<file path="config.mk">
export PLATFORM = asap7
export DESIGN_NAME = telemetry_uart_scheduler
export DESIGN_NICKNAME = d
export VERILOG_FILES = /design/src/rtl/telemetry_uart_scheduler.sv
export SDC_FILE = /design/constraint.sdc
export NUM_CORES = 1
export LEC_CHECK = 0
export ABC_AREA = 1
export BUFFER_PORTS_ARGS = -buffer_cell BUFx2_ASAP7_75t_R
export CAP_MARGIN = 20
export CORE_MARGIN = 3
export CORE_UTILIZATION = 35
export CORNER = WC
export CTS_CLUSTER_DIAMETER = 40
export CTS_CLUSTER_SIZE = 8
export DETAILED_ROUTE_END_ITERATION = 8
export HOLD_SLACK_MARGIN = 8.0
export PLACE_DENSITY_LB_ADDON = 0.15
export SETUP_SLACK_MARGIN = 30.0
export SLEW_MARGIN = 20
export SYNTH_ARGS = -nofsm -noshare
export SYNTH_HDL_FRONTEND = slang
export SYNTH_SLANG_ARGS = --single-unit
</file>
<file path="constraint.sdc">
# times in ps, capacitances in fF
create_clock -name clk -period 1175 [get_ports clk]
set_clock_uncertainty 20 [all_clocks]
set_input_delay 58.75 -clock clk [delete_from_list [all_inputs] [get_ports clk]]
set_output_delay 58.75 -clock clk [all_outputs]
set_load 1 [all_outputs]
</file>
<file path="src/rtl/telemetry_uart_scheduler.sv">
// Round-robin arbiter that frames one word from one of three telemetry FIFOs
// into SYNC, ID, payload (MSB first), XOR checksum bytes for a shared uart_tx.
module telemetry_uart_scheduler #(
    parameter int         TACH_WIDTH = 96,
    parameter int         IR_WIDTH   = 64,
    parameter logic [7:0] SYNC_BYTE  = 8'hA5
) (
    input  logic                  clk,
    input  logic                  reset,
    input  logic                  en,
    input  logic                  ltach_empty,
    input  logic [TACH_WIDTH-1:0] ltach_dout,
    output logic                  ltach_rd_en,
    input  logic                  rtach_empty,
    input  logic [TACH_WIDTH-1:0] rtach_dout,
    output logic                  rtach_rd_en,
    input  logic                  ir_empty,
    input  logic [IR_WIDTH-1:0]   ir_dout,
    output logic                  ir_rd_en,
    output logic                  uart_start_tx,
    output logic [7:0]            uart_tx_din,
    input  logic                  uart_tx_done,
    output logic                  busy,
    output logic [1:0]            grant_id,
    output logic [15:0]           frame_count
);

    localparam int PW = (TACH_WIDTH > IR_WIDTH) ? TACH_WIDTH : IR_WIDTH;
    localparam int IW = $clog2(PW / 8 + 3);
    localparam logic [IW-1:0] ONE       = IW'(1);
    localparam logic [IW-1:0] TACH_LAST = IW'(TACH_WIDTH / 8 + 1);
    localparam logic [IW-1:0] IR_LAST   = IW'(IR_WIDTH / 8 + 1);

    typedef enum logic [1:0] {IDLE, LOAD, START, WAIT} state_t;

    state_t        state_q;
    logic [1:0]    rr_q;
    logic [1:0]    grant_q;
    logic [PW-1:0] pay_q;
    logic [IW-1:0] idx_q;
    logic [7:0]    csum_q;
    logic [7:0]    din_q;
    logic [15:0]   cnt_q;
    logic          l_rd_q, r_rd_q, i_rd_q, start_q;

    logic [2:0]    req;
    logic [2:0]    slot;
    logic [1:0]    pick_d;
    logic          found_d;
    logic [IW-1:0] last;
    logic [7:0]    head;
    logic [PW-1:0] l_al, r_al, i_al;

    assign req  = {~ir_empty, ~rtach_empty, ~ltach_empty};
    assign head = pay_q[PW-1 -: 8];
    assign last = (grant_q == 2'd3) ? IR_LAST : TACH_LAST;

    // Narrower words are left-aligned so the payload always leaves from the top.
    assign l_al = PW'(ltach_dout) << (PW - TACH_WIDTH);
    assign r_al = PW'(rtach_dout) << (PW - TACH_WIDTH);
    assign i_al = PW'(ir_dout) << (PW - IR_WIDTH);

    always_comb begin
        found_d = 1'b0;
        pick_d  = 2'd0;
        slot    = 3'd0;
        for (int k = 0; k < 3; k++) begin
            slot = {1'b0, rr_q} + 3'(k);
            if (slot >= 3'd3) slot = slot - 3'd3;
            if (!found_d && req[slot[1:0]]) begin
                found_d = 1'b1;
                pick_d  = slot[1:0];
            end
        end
    end

    always_ff @(posedge clk or posedge reset) begin
        if (reset) begin
            state_q <= IDLE;
            rr_q    <= 2'd0;
            grant_q <= 2'd0;
            pay_q   <= '0;
            idx_q   <= '0;
            csum_q  <= 8'd0;
            din_q   <= 8'd0;
            cnt_q   <= 16'd0;
            l_rd_q  <= 1'b0;
            r_rd_q  <= 1'b0;
            i_rd_q  <= 1'b0;
            start_q <= 1'b0;
        end else begin
            l_rd_q  <= 1'b0;
            r_rd_q  <= 1'b0;
            i_rd_q  <= 1'b0;
            start_q <= 1'b0;
            unique case (state_q)
                IDLE: begin
                    if (en && found_d) begin
                        state_q <= LOAD;
                        grant_q <= pick_d + 2'd1;
                        rr_q    <= (pick_d == 2'd2) ? 2'd0 : pick_d + 2'd1;
                        l_rd_q  <= (pick_d == 2'd0);
                        r_rd_q  <= (pick_d == 2'd1);
                        i_rd_q  <= (pick_d == 2'd2);
                    end
                end
                LOAD: begin
                    unique case (grant_q)
                        2'd1:    pay_q <= l_al;
                        2'd2:    pay_q <= r_al;
                        default: pay_q <= i_al;
                    endcase
                    idx_q   <= '0;
                    csum_q  <= {6'd0, grant_q};
                    din_q   <= SYNC_BYTE;
                    start_q <= 1'b1;
                    state_q <= START;
                end
                START: state_q <= WAIT;
                WAIT: begin
                    if (uart_tx_done) begin
                        if (idx_q == last + ONE) begin
                            cnt_q   <= cnt_q + 16'd1;
                            state_q <= IDLE;
                        end else begin
                            idx_q   <= idx_q + ONE;
                            start_q <= 1'b1;
                            state_q <= START;
                            if (idx_q == '0) begin
                                din_q <= {6'd0, grant_q};
                            end else if (idx_q == last) begin
                                din_q <= csum_q;
                            end else begin
                                din_q  <= head;
                                csum_q <= csum_q ^ head;
                                pay_q  <= pay_q << 8;
                            end
                        end
                    end
                end
                default: state_q <= IDLE;
            endcase
        end
    end

    assign ltach_rd_en   = l_rd_q;
    assign rtach_rd_en   = r_rd_q;
    assign ir_rd_en      = i_rd_q;
    assign uart_start_tx = start_q;
    assign uart_tx_din   = din_q;
    assign busy          = (state_q != IDLE);
    assign grant_id      = grant_q;
    assign frame_count   = cnt_q;

endmodule
</file>
<file path="asap7_excerpts/config.mk">
# From asap7/config.mk (excerpt)
# The design's config.mk overrides what is set with ?=.
export DONT_USE_CELLS          = *x1p*_ASAP7* *xp*_ASAP7*
export DONT_USE_CELLS          += SDF* ICG*
export PLACE_DENSITY ?= 0.60
export MIN_ROUTING_LAYER       ?= M2
export MIN_CLK_ROUTING_LAYER   ?= M4
export MAX_ROUTING_LAYER       ?= M7
</file>
<file path="asap7_excerpts/tech.lef">
# From asap7/lef/asap7_tech_1x_201209.lef (excerpt)
LAYER M2
  TYPE ROUTING ;
  DIRECTION HORIZONTAL ;
  WIDTH 0.018 ;
  PITCH 0.045 0.036 ;
END M2
LAYER M3
  TYPE ROUTING ;
  DIRECTION VERTICAL ;
  PITCH 0.036 ;
  WIDTH 0.018 ;
END M3
LAYER M4
  TYPE ROUTING ;
  DIRECTION HORIZONTAL ;
  PITCH 0.048 ;
  WIDTH 0.024 ;
END M4
LAYER M5
  TYPE ROUTING ;
  DIRECTION VERTICAL ;
  PITCH 0.048 ;
  WIDTH 0.024 ;
END M5
LAYER M6
  TYPE ROUTING ;
  DIRECTION HORIZONTAL ;
  PITCH 0.064 ;
  WIDTH 0.032 ;
END M6
LAYER M7
  TYPE ROUTING ;
  DIRECTION VERTICAL ;
  PITCH 0.064 ;
  WIDTH 0.032 ;
  TYPE ROUTING ;
  DIRECTION VERTICAL ;
END M7
# From asap7/lef/asap7sc7p5t_28_R_1x_220121a.lef (excerpt)
SITE asap7sc7p5t
  CLASS CORE ;
  SIZE 0.054 BY 0.270 ;
END asap7sc7p5t
</file>
<file path="asap7_excerpts/setRC.tcl">
# From asap7/setRC.tcl (excerpt)
# kohm/um and fF/um, for estimates until the routed wires are extracted.
set_layer_rc -layer M2 -resistance 4.62311E-02 -capacitance 1.84542E-01
set_layer_rc -layer M3 -resistance 3.63251E-02 -capacitance 1.53955E-01
set_layer_rc -layer M4 -resistance 2.03083E-02 -capacitance 1.89434E-01
set_layer_rc -layer M5 -resistance 1.93005E-02 -capacitance 1.71593E-01
set_layer_rc -layer M6 -resistance 1.18619E-02 -capacitance 1.76146E-01
set_layer_rc -layer M7 -resistance 1.25311E-02 -capacitance 1.47030E-01
set_wire_rc -signal -resistance 3.23151E-02 -capacitance 1.73323E-01
set_wire_rc -clock -resistance 5.13971E-02 -capacitance 1.44549E-01
</file>
<file path="asap7_excerpts/cells.lib">
/* Excerpt of the cell library that the flow read, with its values unchanged. Cells: for some kinds
   of gate, the type with the most instances after synthesis (run 1). It also covers part of the
   worst setup path after synthesis (run 1). Some of that path's arcs have their delay table, with
   only the index points near the path's slews and loads. The other tables are samples, cut to their
   first index points. All files have the units and conditions of the first. Other cells, attributes
   and tables are omitted. */
/* asap7/lib/NLDM/asap7sc7p5t_AO_RVT_SS_nldm_211120.lib.gz */
library (asap7sc7p5t_AO_RVT_SS_nldm_211120) {
  delay_model : table_lookup;
  capacitive_load_unit (1,ff);
  leakage_power_unit : "1pW";
  time_unit : "1ps";
  voltage_unit : "1V";
  input_threshold_pct_fall : 50;
  input_threshold_pct_rise : 50;
  nom_temperature : 100;
  nom_voltage : 0.63;
  output_threshold_pct_fall : 50;
  output_threshold_pct_rise : 50;
  slew_lower_threshold_pct_fall : 10;
  slew_lower_threshold_pct_rise : 10;
  slew_upper_threshold_pct_fall : 90;
  slew_upper_threshold_pct_rise : 90;
  operating_conditions (PVT_0P63V_100C) {
    process : 1;
    temperature : 100;
    voltage : 0.63;
  }
  lu_table_template (delay_template_7x7_x1) {
    variable_1 : input_net_transition;
    variable_2 : total_output_net_capacitance;
  }
  cell (AOI21x1_ASAP7_75t_R) {
    area : 0.11664;
    pin (Y) {
      direction : output;
      function : "(!A1 * !B) + (!A2 * !B)";
      max_capacitance : 23.04;
      timing () {
        related_pin : "A2";
        timing_sense : negative_unate;
        timing_type : combinational;
        cell_fall (delay_template_7x7_x1) {
          index_1 ("40, 80");
          index_2 ("2.88, 5.76");
          values ( \
            "29.6529, 42.3561", \
            "37.9724, 52.5828" \
          );
        }
      }
    }
    pin (A1) {
      direction : input;
      capacitance : 1.02945;
    }
    pin (A2) {
      direction : input;
      capacitance : 0.885352;
    }
    pin (B) {
      direction : input;
      capacitance : 1.06635;
    }
  }
}
/* asap7/lib/NLDM/asap7sc7p5t_INVBUF_RVT_SS_nldm_220122.lib.gz */
library (asap7sc7p5t_INVBUF_RVT_SS_nldm_211120) {
  lu_table_template (delay_template_7x7_x1) {
    variable_1 : input_net_transition;
    variable_2 : total_output_net_capacitance;
  }
  cell (BUFx3_ASAP7_75t_R) {
    area : 0.08748;
    pin (Y) {
      direction : output;
      function : "A";
      max_capacitance : 92.16;
      timing () {
        related_pin : "A";
        timing_sense : positive_unate;
        timing_type : combinational;
        cell_rise (delay_template_7x7_x1) {
          index_1 ("20, 40, 80");
          index_2 ("2.88, 5.76");
          values ( \
            "30.8771, 37.5719", \
            "37.6256, 44.2903", \
            "47.4832, 54.324" \
          );
        }
      }
    }
    pin (A) {
      direction : input;
      capacitance : 0.587707;
    }
  }
  cell (INVx1_ASAP7_75t_R) {
    area : 0.04374;
    leakage_power () {
      value : 707.158;
    }
    pin (Y) {
      direction : output;
      function : "!A";
      max_capacitance : 46.08;
    }
    pin (A) {
      direction : input;
      capacitance : 0.578766;
    }
  }
  cell (INVx2_ASAP7_75t_R) {
    area : 0.05832;
    pin (Y) {
      direction : output;
      function : "!A";
      max_capacitance : 92.16;
      timing () {
        related_pin : "A";
        timing_sense : negative_unate;
        timing_type : combinational;
        cell_fall (delay_template_7x7_x1) {
          index_1 ("10, 20, 40");
          index_2 ("2.88, 5.76, 11.52");
          values ( \
            "13.0007, 20.0403, 33.9318", \
            "16.7959, 23.8112, 37.7325", \
            "22.8326, 31.5101, 45.5291" \
          );
        }
      }
    }
    pin (A) {
      direction : input;
      capacitance : 1.10936;
    }
  }
}
/* asap7/lib/NLDM/asap7sc7p5t_OA_RVT_SS_nldm_211120.lib.gz */
library (asap7sc7p5t_OA_RVT_SS_nldm_211120) {
  lu_table_template (delay_template_7x7_x1) {
    variable_1 : input_net_transition;
    variable_2 : total_output_net_capacitance;
  }
  cell (OAI21x1_ASAP7_75t_R) {
    area : 0.11664;
    leakage_power () {
      value : 1909.21;
    }
    pin (Y) {
      direction : output;
      function : "(!A1 * !A2) + (!B)";
      max_capacitance : 46.08;
      timing () {
        related_pin : "A2";
        timing_sense : negative_unate;
        timing_type : combinational;
        cell_rise (delay_template_7x7_x1) {
          index_1 ("5, 10, 20, 40");
          index_2 ("0.72, 1.44");
          values ( \
            "15.0176, 19.6374", \
            "16.3733, 20.9956", \
            "18.913, 23.5581", \
            "23.016, 28.2691" \
          );
        }
      }
    }
    pin (A1) {
      direction : input;
      capacitance : 1.02824;
    }
    pin (A2) {
      direction : input;
      capacitance : 0.874367;
    }
    pin (B) {
      direction : input;
      capacitance : 1.16756;
    }
  }
}
/* asap7/lib/NLDM/asap7sc7p5t_SEQ_RVT_SS_nldm_220123.lib */
library (asap7sc7p5t_SEQ_RVT_SS_nldm_220123) {
  power_lut_template (passive_power_template_7x1) {
    variable_1 : input_transition_time;
  }
  cell (DFFASRHQNx1_ASAP7_75t_R) {
    area : 0.37908;
    leakage_power () {
      value : 4004.39;
    }
    pin (QN) {
      direction : output;
      function : "IQN";
      max_capacitance : 46.08;
    }
    pin (CLK) {
      direction : input;
      capacitance : 0.433982;
      internal_power () {
        when : "(!D * !RESETN * !SETN * !QN)";
        rise_power (passive_power_template_7x1) {
          index_1 ("5, 10, 20");
          values ( \
            "0.212268, 0.210696, 0.208206" \
          );
        }
      }
    }
    pin (D) {
      direction : input;
      capacitance : 0.527811;
    }
    pin (RESETN) {
      direction : input;
      capacitance : 0.704025;
    }
    pin (SETN) {
      direction : input;
      capacitance : 1.02641;
    }
    ff (IQN,IQNN) {
      clear : "!SETN";
      clocked_on : "CLK";
      next_state : "!D";
      preset : "!RESETN";
    }
  }
}
/* asap7/lib/NLDM/asap7sc7p5t_SIMPLE_RVT_SS_nldm_211120.lib.gz */
library (asap7sc7p5t_SIMPLE_RVT_SS_nldm_211120) {
  lu_table_template (delay_template_7x7_x1) {
    variable_1 : input_net_transition;
    variable_2 : total_output_net_capacitance;
  }
  cell (NAND2x1_ASAP7_75t_R) {
    area : 0.08748;
    leakage_power () {
      value : 1019.9;
    }
    pin (Y) {
      direction : output;
      function : "(!A) + (!B)";
      max_capacitance : 46.08;
    }
    pin (A) {
      direction : input;
      capacitance : 0.924899;
    }
    pin (B) {
      direction : input;
      capacitance : 0.924444;
    }
  }
  cell (NAND2x2_ASAP7_75t_R) {
    area : 0.1458;
    pin (Y) {
      direction : output;
      function : "(!A) + (!B)";
      max_capacitance : 92.16;
      timing () {
        related_pin : "B";
        timing_sense : negative_unate;
        timing_type : combinational;
        cell_rise (delay_template_7x7_x1) {
          index_1 ("10, 20, 40, 80");
          index_2 ("2.88, 5.76, 11.52");
          values ( \
            "19.1879, 28.5666, 47.2106", \
            "22.496, 32.0957, 50.7864", \
            "29.5775, 39.4848, 58.0699", \
            "39.5017, 52.8463, 73.075" \
          );
        }
      }
    }
    pin (A) {
      direction : input;
      capacitance : 1.79122;
    }
    pin (B) {
      direction : input;
      capacitance : 1.91095;
    }
  }
}
</file>
After elaboration in Yosys (flattened, before gate mapping) --
Index checks and enable logic that the tools add are counted.
Word-level totals: register bits 142, output and inout bits 31, logic and storage cells 110, input bits 263
Operators by class: reduce and logical (&&, ||, !) cells 15, bitwise operators 4, multiplexer cells 49, $add $sub $neg 9, magnitude comparators 6, equal/unequal tests 15
Operators by type and width (count):
- 2-to-1 mux 96 bit | 4
- one-hot mux 96 bit (2 select lines) | 2
- 2-to-1 mux 8 bit | 8
- one-hot mux 8 bit (2 select lines) | 2
- 2-to-1 mux 2 bit | 10
- adder 16 x 1 -> 16 bit, second input constant | 1
- 2-to-1 mux 1 bit | 14
- == test 2 bit, second input constant | 5
- != test 2 bit, second input constant | 5
- less-than comparator 2 x 3 -> 1 bit, second input constant | 3
- adder 4 x 1 -> 4 bit, second input constant | 2
- == test 4 bit | 2
- 2-to-1 mux 4 bit | 2
- one-hot mux 2 bit (4 select lines) | 1
- one-hot mux 4 bit (2 select lines) | 1
- bitwise XOR 8 bit | 1
- binary-select mux 1 bit (select 2 bit) | 3
- == test 2 x 1 -> 1 bit, second input constant | 3
- >= comparator 3 x 2 -> 1 bit, second input constant | 2
- AND reduction 3 bit | 2
- subtractor 2 bit, second input constant | 3
- AND reduction 5 bit | 1
- zero test 2 bit | 2
- zero test 4 bit | 1
- 11 further kinds | 18

Depth between registers and ports, before layout --
Gate-level depths: netlist (run 1).
depth after elaboration 14, depth in mapped cells 12, mapped depth without buffers 10

Least setup slack after synthesis (run 1) --
Ideal clock, no wire load.
path type flip-flop to flip-flop, start point register grant_q[1] (netlist: grant_id[1]), end point register pay_q[50], slack 601.0 ps, buffers on the path 3, cell stages (with the launch flop) 13, arrival time 516.5 ps, cells stage by stage DFFASRHQNx1 -> BUFx3 -> INVx2 -> AO21x1 -> NAND3x2 -> INVx3 -> NAND2x2 -> AOI21x1 -> NOR2x2 -> INVx4 -> BUFx12f -> BUFx12f -> OAI21x1
On the way: longest elaborated chain between the ends 6, elaborated cells on any way between the ends 12, classes of those cells add/sub (1); eq/ne (7); mux (3); reduce/logical (1)
RTL lines:
- from (decl) | line 38 | logic [1:0] grant_q;
- from (signal assigned) | line 100 | grant_q <= pick_d + 2'd1;
- == test 2 bit | line 56 | assign last = (grant_q == 2'd3) ? IR_LAST : TACH_LAST;
- 2-to-1 mux 3 bit | line 56
- adder 4 x 1 -> 4 bit | line 122 | if (idx_q == last + ONE) begin
- == test 4 bit | line 122
- != test 2 bit (no source line)
- AND reduction 5 bit (no source line)
- to (signal assigned) | line 110 | 2'd2: pay_q <= r_al;
- to (signal assigned) | line 111 | default: pay_q <= i_al;
- to (signal assigned) | line 136 | pay_q <= pay_q << 8;
- to (decl) | line 39 | logic [PW-1:0] pay_q;
Several ways; a longest one is shown, not always the timed one. A chain may end at the register's enable or synchronous reset.

Worst setup path in the final report (run 1) --
start point register grant_q[0] (netlist: grant_id[0]), end point register pay_q[70]
The elaborated chain is that of the path after synthesis.

Use of the excerpt's cells after synthesis (run 1) --
Instances and area:
- OAI21x1 | count 219, area of all instances 25.544 sq um
- INVx1 | count 149, area of all instances 6.517 sq um
- DFFASRHQNx1 | count 142, area of all instances 53.829 sq um
- NAND2x1 | count 116, area of all instances 10.148 sq um
- AOI21x1 | count 78, area of all instances 9.098 sq um
- BUFx3 | count 7, area of all instances 0.612 sq um
- INVx2 | count 2, area of all instances 0.117 sq um
- NAND2x2 | count 1, area of all instances 0.146 sq um
- other types (25) | count 431, area of all instances 44.848 sq um
- all cells | count 1145, area of all instances 150.859 sq um

Cell delays on the worst setup path before layout (run 1) --
Ideal clock, no wire load.
Launch: path type flip-flop to flip-flop, launch clock arrival 0.0 ps
Arc by arc:
- DFFASRHQNx1 | pins CLK to QN, edges rise to rise, input slew 0.0 ps, fanout 1, load capacitance 0.59 fF, arc delay 72.1 ps
- BUFx3 | pins A to Y, edges rise to rise, input slew 27.8 ps, fanout 8, load capacitance 5.12 fF, arc delay 38.7 ps
- INVx2 | pins A to Y, edges rise to fall, input slew 30.6 ps, fanout 8, load capacitance 4.67 fF, arc delay 24.9 ps
- AO21x1 | pins A1 to Y, edges fall to fall, input slew 28.8 ps, fanout 1, load capacitance 2.10 fF, arc delay 44.9 ps
- NAND3x2 | pins C to Y, edges fall to rise, input slew 28.5 ps, fanout 8, load capacitance 6.14 fF, arc delay 45.0 ps
- INVx3 | pins A to Y, edges rise to fall, input slew 64.7 ps, fanout 4, load capacitance 4.92 fF, arc delay 29.8 ps
- NAND2x2 | pins B to Y, edges fall to rise, input slew 31.5 ps, fanout 10, load capacitance 8.31 fF, arc delay 44.6 ps
- AOI21x1 | pins A2 to Y, edges rise to fall, input slew 76.8 ps, fanout 7, load capacitance 4.96 fF, arc delay 47.8 ps
- NOR2x2 | pins B to Y, edges fall to rise, input slew 61.4 ps, fanout 9, load capacitance 9.17 fF, arc delay 54.4 ps
- INVx4 | pins A to Y, edges rise to fall, input slew 79.2 ps, fanout 6, load capacitance 5.11 fF, arc delay 29.3 ps
- BUFx12f | pins A to Y, edges fall to fall, input slew 31.2 ps, fanout 10, load capacitance 13.93 fF, arc delay 37.6 ps
- BUFx12f | pins A to Y, edges fall to fall, input slew 20.4 ps, fanout 10, load capacitance 8.72 fF, arc delay 31.0 ps
- OAI21x1 | pins A2 to Y, edges fall to rise, input slew 15.5 ps, fanout 1, load capacitance 0.53 fF, arc delay 16.5 ps
At the end point: arrival time 516.5 ps, data required time 1117.5 ps, slack 601.0 ps

==> flow_summary.toml, run 1 <==
[run_status]
status = "finished clean"

[timing]
setup_slack_ps = 297
hold_viol_final = 0
slew_headroom = 0.225
fin_setup_tns_ps = 0
fin_crit_sh = 0.747
maxSlewViolCount = 0
setup_violations = 0
period_needed_ps = 878
rsz0062_at_grt = "no"
tightest_slew_ps = 248
fmax_ghz = 1.14

[grt]
grt_pass1_wl_mm = 7.08
grt_pass1_vias = 12432
grt_max_degree = 97
grt_use_total = 0.0784
overflow = 0

[clock_tree]
cts_made_buffers = 17
cts.htree.levels = 4
clk_pin_slew_worst_paths_ps = 23
cts-root-buf = "BUFx4"
cts_resized = 0
cts.sinks = 142
clock_path_buffers = 2
postCtsSetupBuffers = 0
cts_tree = "built"
hold_buffers = 321
clock_latency_ps = 128

[route]
route.m3.wl_mm = 2.03
antenna_left = 0
post-route-drc-count = 0
wl_mm = 4.81
vias = 13423
drtIter0Drc = 357
via_per_inst = 6.64
wl_per_cell_um = 2.38
first_pass_iters = 4
wl_m2_mm = 1.82
wl_m4_um = 592

[finish]
finalInstanceArea_sq_um = 209
syn_to_final_growth_pct = 38.3
drive_gt1_frac = 0.425
layout_common_cells = "BUFx2 (623), OAI21x1 (219), INVx1 (147), DFFASRHQNx1 (142), TIEHIx1 (142)"
nFillCells = 2359
final_common_cell = "BUFx2"
multiInputGateArea_sq_um = 82.4
regArea_sq_um = 53.8
fin_nets = 2120
n_antenna_cell = 0

[floorplanning]
coreArea_sq_um = 426
ios = 294
start_util = 0.355
die_w_um = 26.8
die_area_sq_um = 716
rows = 76
die_y_um = 26.8

[setup_path]
startpoint_type = "flip-flop"
arrival_ps = 952
worstReg2RegEnd = "pay_q[70]"
critPathMaxStageDelay_ps = 148
critical_path.cell_chain = "BUFx2, OR3x1, NAND3x2, INVx3, NAND2x2, AOI21x1, BUFx3, BUFx5, OAI21x1, OAI21x1, BUFx2"
required_ps = 1249
crit_slowest_cell = "BUFx5"
crit_fanout = 61
r2r_cells = 11
cp_top_family = "buffers and inverters"
path_class = "flip-flop to flip-flop"
critPathLaunch = "grant_id[0]"
endpoint_kind = "flip-flop"
endpoint = "pay_q[70]"
cp.depth = 11
rr_startpoint = "grant_id[0]"
crit_buf_inv = 5
r2r_slack_ps = 297

[power]
ir_drop_mv = 2.14
power_density_nw_per_um2 = 4010
power_leakage_nw = 2090

[synth]
yosys-top-cells-area = "DFFASRHQNx1 (36%), OAI21x1 (17%), NAND2x1 (6.7%), AOI21x1 (6.0%), INVx1 (4.3%)"
async_reset_ff_frac = 1.00
synth_top_cell_by_area = "DFFASRHQNx1"
synthesis.area_sq_um = 151
syn_area_per_cell_sq_um = 0.132
ys_ff_latch = 142
yosysTopAreaCellShare = 0.357
synth_ff_type = "DFFASRHQNx1"
synthDistinctLibCells = 33
syn_inst = 1145
seq_area_frac_synth = 0.357
synth.yosys.warnings = 1

[placement]
io_buffers = 293
dpl_cell_area_sq_um = 178
hpwl_mm = 3.45
preCtsSetupSlack_ps = 350
gp_congestion = 0.547

[flow_run]
max-cap-violations = 0

[min_path]
hp-class = "primary input to async pin"
## where the power goes
part           internal [W]  switching (W)  leakage, nW  total [W]
logic              0.000240       0.000311         1680   0.000553
clock network     0.0000617      0.0000478          102   0.000110
registers          0.000152      0.0000214          311   0.000174
total              0.000454       0.000381         2090   0.000837
## how the worst min path moves through the flow
stage | start | endpoint | slack [ps] | cells past startpoint
4_1_cts | rtach_dout[3] | pay_q[3] | 8 | 6
3_5_place_dp | pay_q[3] | pay_q[3] | 62 | 1
3_3_place_gp | pay_q[3] | pay_q[3] | 61 | 1
5_1_grt | ltach_dout[63] | pay_q[63] | 8 | 5
6_report | reset | pay_q[4] | 12 | 4
2_1_floorplan | pay_q[0] | pay_q[0] | 59 | 1
## metal layers
metal	part of all wire	track usage	vias up
M3	0.42	0.140	742
M7	0	0	-
M5	0.076	0.0351	0
M6	0	0	0
M4	0.12	0.0385	206
M1	-	-	5167
M2	0.38	0.174	7308
## state kept, by name, summed over array words and instances, names as in the netlist
signal         count
csum_q             8
frame_count       16
grant_id           2
idx_q              4
ir_rd_en           1
ltach_rd_en        1
pay_q             96
rr_q               2
rtach_rd_en        1
state_q            2
uart_start_tx      1
uart_tx_din        8
## area by class of cell
type | instances | share of cell area
clock buffer | 21 | 0.0201
clock inverter | 11 | 0.00454
inverter | 153 | 0.0331
multi-input combinational | 757 | 0.395
sequential | 142 | 0.258
tap | 152 | 0.0212
tie | 142 | 0.0298
timing repair buffer | 644 | 0.238
## kinds of logic (layout without fill, tap and decap cells)
group / Yosys count / after routing / synth area share
AND/OR/NAND/NOR: 287 / 287 / 0.172
buffers and inverters: 245 / 829 / 0.0965
flip-flops: 142 / 142 / 0.357
XOR/XNOR: 22 / 22 / 0.0234
other: 1 / 142 / 0.000290
AO/OA/AOI/OAI: 447 / 447 / 0.350
adder cells (fa/ha/maj): 1 / 1 / 0.000870
## through the flow
step	cells	total power (W)	hold slack, ps	utilization
2_1_floorplan	1286	0.000582	58.7	-
3_3_place_gp	1655	0.000630	61.1	0.416
5_1_grt	2022	0.000876	8.15	0.490
3_5_place_dp	1659	0.000638	62.0	0.417
4_1_cts	2012	0.000827	8.08	0.484
6_report	2022	0.000837	12.4	0.490
## synthesized netlist by cell type, types with 2 or more instances
cell type    number
OR4x1             2
NOR2x1           45
NAND3x1           5
DFFASRHQNx1     142
AO221x1          43
AND3x1           46
INVx1           149
BUFx12f           5
XOR2x2           22
BUFx2            80
AO22x1           32
OR3x1             6
AO21x1           24
BUFx3             7
AND5x1            2
INVx2             2
AO32x1           21
AND4x1            4
AOI21x1          78
OA21x2           28
NAND2x1         116
AND2x2           57
OAI21x1         219
## worst reg2reg max path, delay by kind of cell, from the launching register on
| kind | cells | stage delay (ps) |
|---|---|---|
| simple gates | 3 | 144 |
| compound gates | 3 | 143 |
| buf+inv | 5 | 446 |
| flops | 1 | 93 |
(Power assumes the default switching activity.)
==> run 2, diff against run 1 <==
clock period = 703 ps   (was 1175 ps; I/O delays follow)
==> run 2 against run 1 <==
  * Global-route usage hardly changed
  * First-iteration DRC count down 15%
  * Design area rose by 7.6%
  * Hold slack gained 2.8 ps
  * Critical endpoint is now pay_q[86]
  * Via count rose by 9.3%
  * Count of clock-buffer cells in the layout up 9
  * Register-to-register slack worse by 260 ps
  * Critical path type unchanged
  * Sequential power is 67% higher
  * Wire length increased by 5.4%
  * Largest cell class unchanged
  * Sequential share of layout area down 1.8 points
==> flow_summary.toml, run 2 (same netlist as run 1, synthesis figures left out) <==
[run_status]
status = "finished clean"

[finish]
layout_common_cells = "BUFx2 (849), OAI21x1 (219), INVx1 (147), DFFASRHQNx1 (142), TIEHIx1 (142)"
fin_nets = 2343
drive_gt1_frac = 0.486
final_common_cell = "BUFx2"
nFillCells = 2281
regMostFlops = "pay_q"
n_antenna_cell = 0
syn_to_final_growth_pct = 48.8
largest_reg_flops = 96

[grt]
grt_pass1_wl_mm = 7.10
overflow = 0
grt_max_degree = 76
grt_use_total = 0.0787
grt_pass1_vias = 12517

[clock_tree]
cts.sinks = 142
clock_latency_ps = 127
clock_path_buffers = 2
clk_pin_slew_worst_paths_ps = 22
cts_made_buffers = 17
cts-root-buf = "BUFx4"
cts.htree.levels = 4
cts_tree = "built"

[timing]
period_needed_ps = 662
fin_crit_sh = 0.942
hold_viol_final = 0
slew_headroom = 0.222
fin_setup_tns_ps = 0
maxSlewViolCount = 0
setup_violations = 0
tightest_slew_ps = 249
rsz0062_at_grt = "no"
fmax_ghz = 1.51

[setup_path]
crit_slowest_cell = "DFFASRHQNx1"
r2r_cells = 9
critPathMaxStageDelay_ps = 107
worstReg2RegEnd = "pay_q[86]"
crit_path_frequent_cell = "BUFx2"
path_class = "flip-flop to flip-flop"
critical_path.cell_chain = "BUFx2, NOR2x1, BUFx5, AO221x1, BUFx2, AOI21x1, BUFx2, OAI21x1, BUFx2"
r2r_slack_ps = 41
crit_fanout = 74
arrival_ps = 735
endpoint_kind = "flip-flop"
startpoint_type = "flip-flop"
rr_startpoint = "grant_id[0]"
required_ps = 776

[min_path]
min_path_cells = 6
hold_end = "pay_q[50]"
hp-start = "rtach_dout[50]"
hp-class = "primary input to flip-flop"

[route]
drtIter0Drc = 304
wl_mm = 5.07
post-route-drc-count = 0
antenna_left = 0
wl_per_cell_um = 2.26
vias = 14677
first_pass_iters = 4
via_per_inst = 6.54

[floorplanning]
die_w_um = 26.8
coreArea_sq_um = 426
die_y_um = 26.8
ios = 294
rows = 76
start_util = 0.355
die_area_sq_um = 716

[placement]
gp_congestion = 0.538
hpwl_mm = 3.44
io_buffers = 293

[power]
ir_drop_mv = 3.11
p_total_w = 0.00145
power_density_nw_per_um2 = 6460
power_leakage_nw = 2320

[flow_run]
max-cap-violations = 0
[run 2: changes by cell type in the layout (fill, tap and decap cells not counted), sizes merged]
cell | before | now
BUF | 665 | 897
CKINVDC | 0 | 1
INV | 164 | 153
[run 2: how the worst max path moves through the flow]
stage / start / to / cells after the start
after detailed placement: idx_q[2] / csum_q[3] / 10
after global placement: idx_q[2] / csum_q[3] / 10
after CTS: state_q[1] / pay_q[66] / 8
after global routing: idx_q[2] / pay_q[69] / 10
after floorplan: grant_id[1] / pay_q[50] / 12
final: grant_id[0] / pay_q[86] / 9
[run 2: area by class of cell]
class	count	area (sq um)	area share
Clock inverter	1	0.0875	0.000390
Sequential cell	142	53.8	0.240
Inverter	153	7.14	0.0318
Timing Repair Buffer	867	64.8	0.289
Tie cell	142	6.21	0.0277
Multi-Input combinational cell	757	82.4	0.367
Clock buffer	30	5.51	0.0246
Tap cell	152	4.43	0.0197
[run 2: timing repair]
action | 4_1_cts | 5_1_grt
hold buffers | 341 | 203
endpoints found under the setup margin | 0 | 79
setup buffers | 0 | 0
hold endpoints to repair | 179 | 70
[run 2: routing by layer]
metal	up-vias	global-route usage	routed length [um]
M1	5612	-	-
M2	7884	0.177	1880
M3	991	0.139	2160
M4	188	0.0394	661
M5	2	0.0342	372
M6	0	0	0
M7	-	0	0
[run 2: per-stage QoR]
stage                     std cells  hold slack [ps]  utilization  area [sq um]  setup slack (ps)
final                          2244             15.1        0.527           224              40.8
after global routing           2244             8.75        0.527           224              30.2
after CTS                      2039            -52.2        0.490           209              35.1
after detailed placement       1667             61.5        0.418           178              47.5
after global placement         1667             60.7        0.418           178              59.0
after floorplan                1286             51.4            -           157               129
[run 2: worst max-delay path: cells and delay by family (launching register included)]
family                 cells  cell delay [ps]
flip-flops                 1              107
AO/OA/AOI/OAI              3              112
AND/OR/NAND/NOR            1               41
buffers and inverters      5              287
[run 2: where the power goes]
group	leakage [nW]	switching, W	internal (W)
registers	311	0.0000351	0.000255
clock network	112	0.0000720	0.000125
logic	1890	0.000535	0.000425
total	2320	0.000642	0.000805
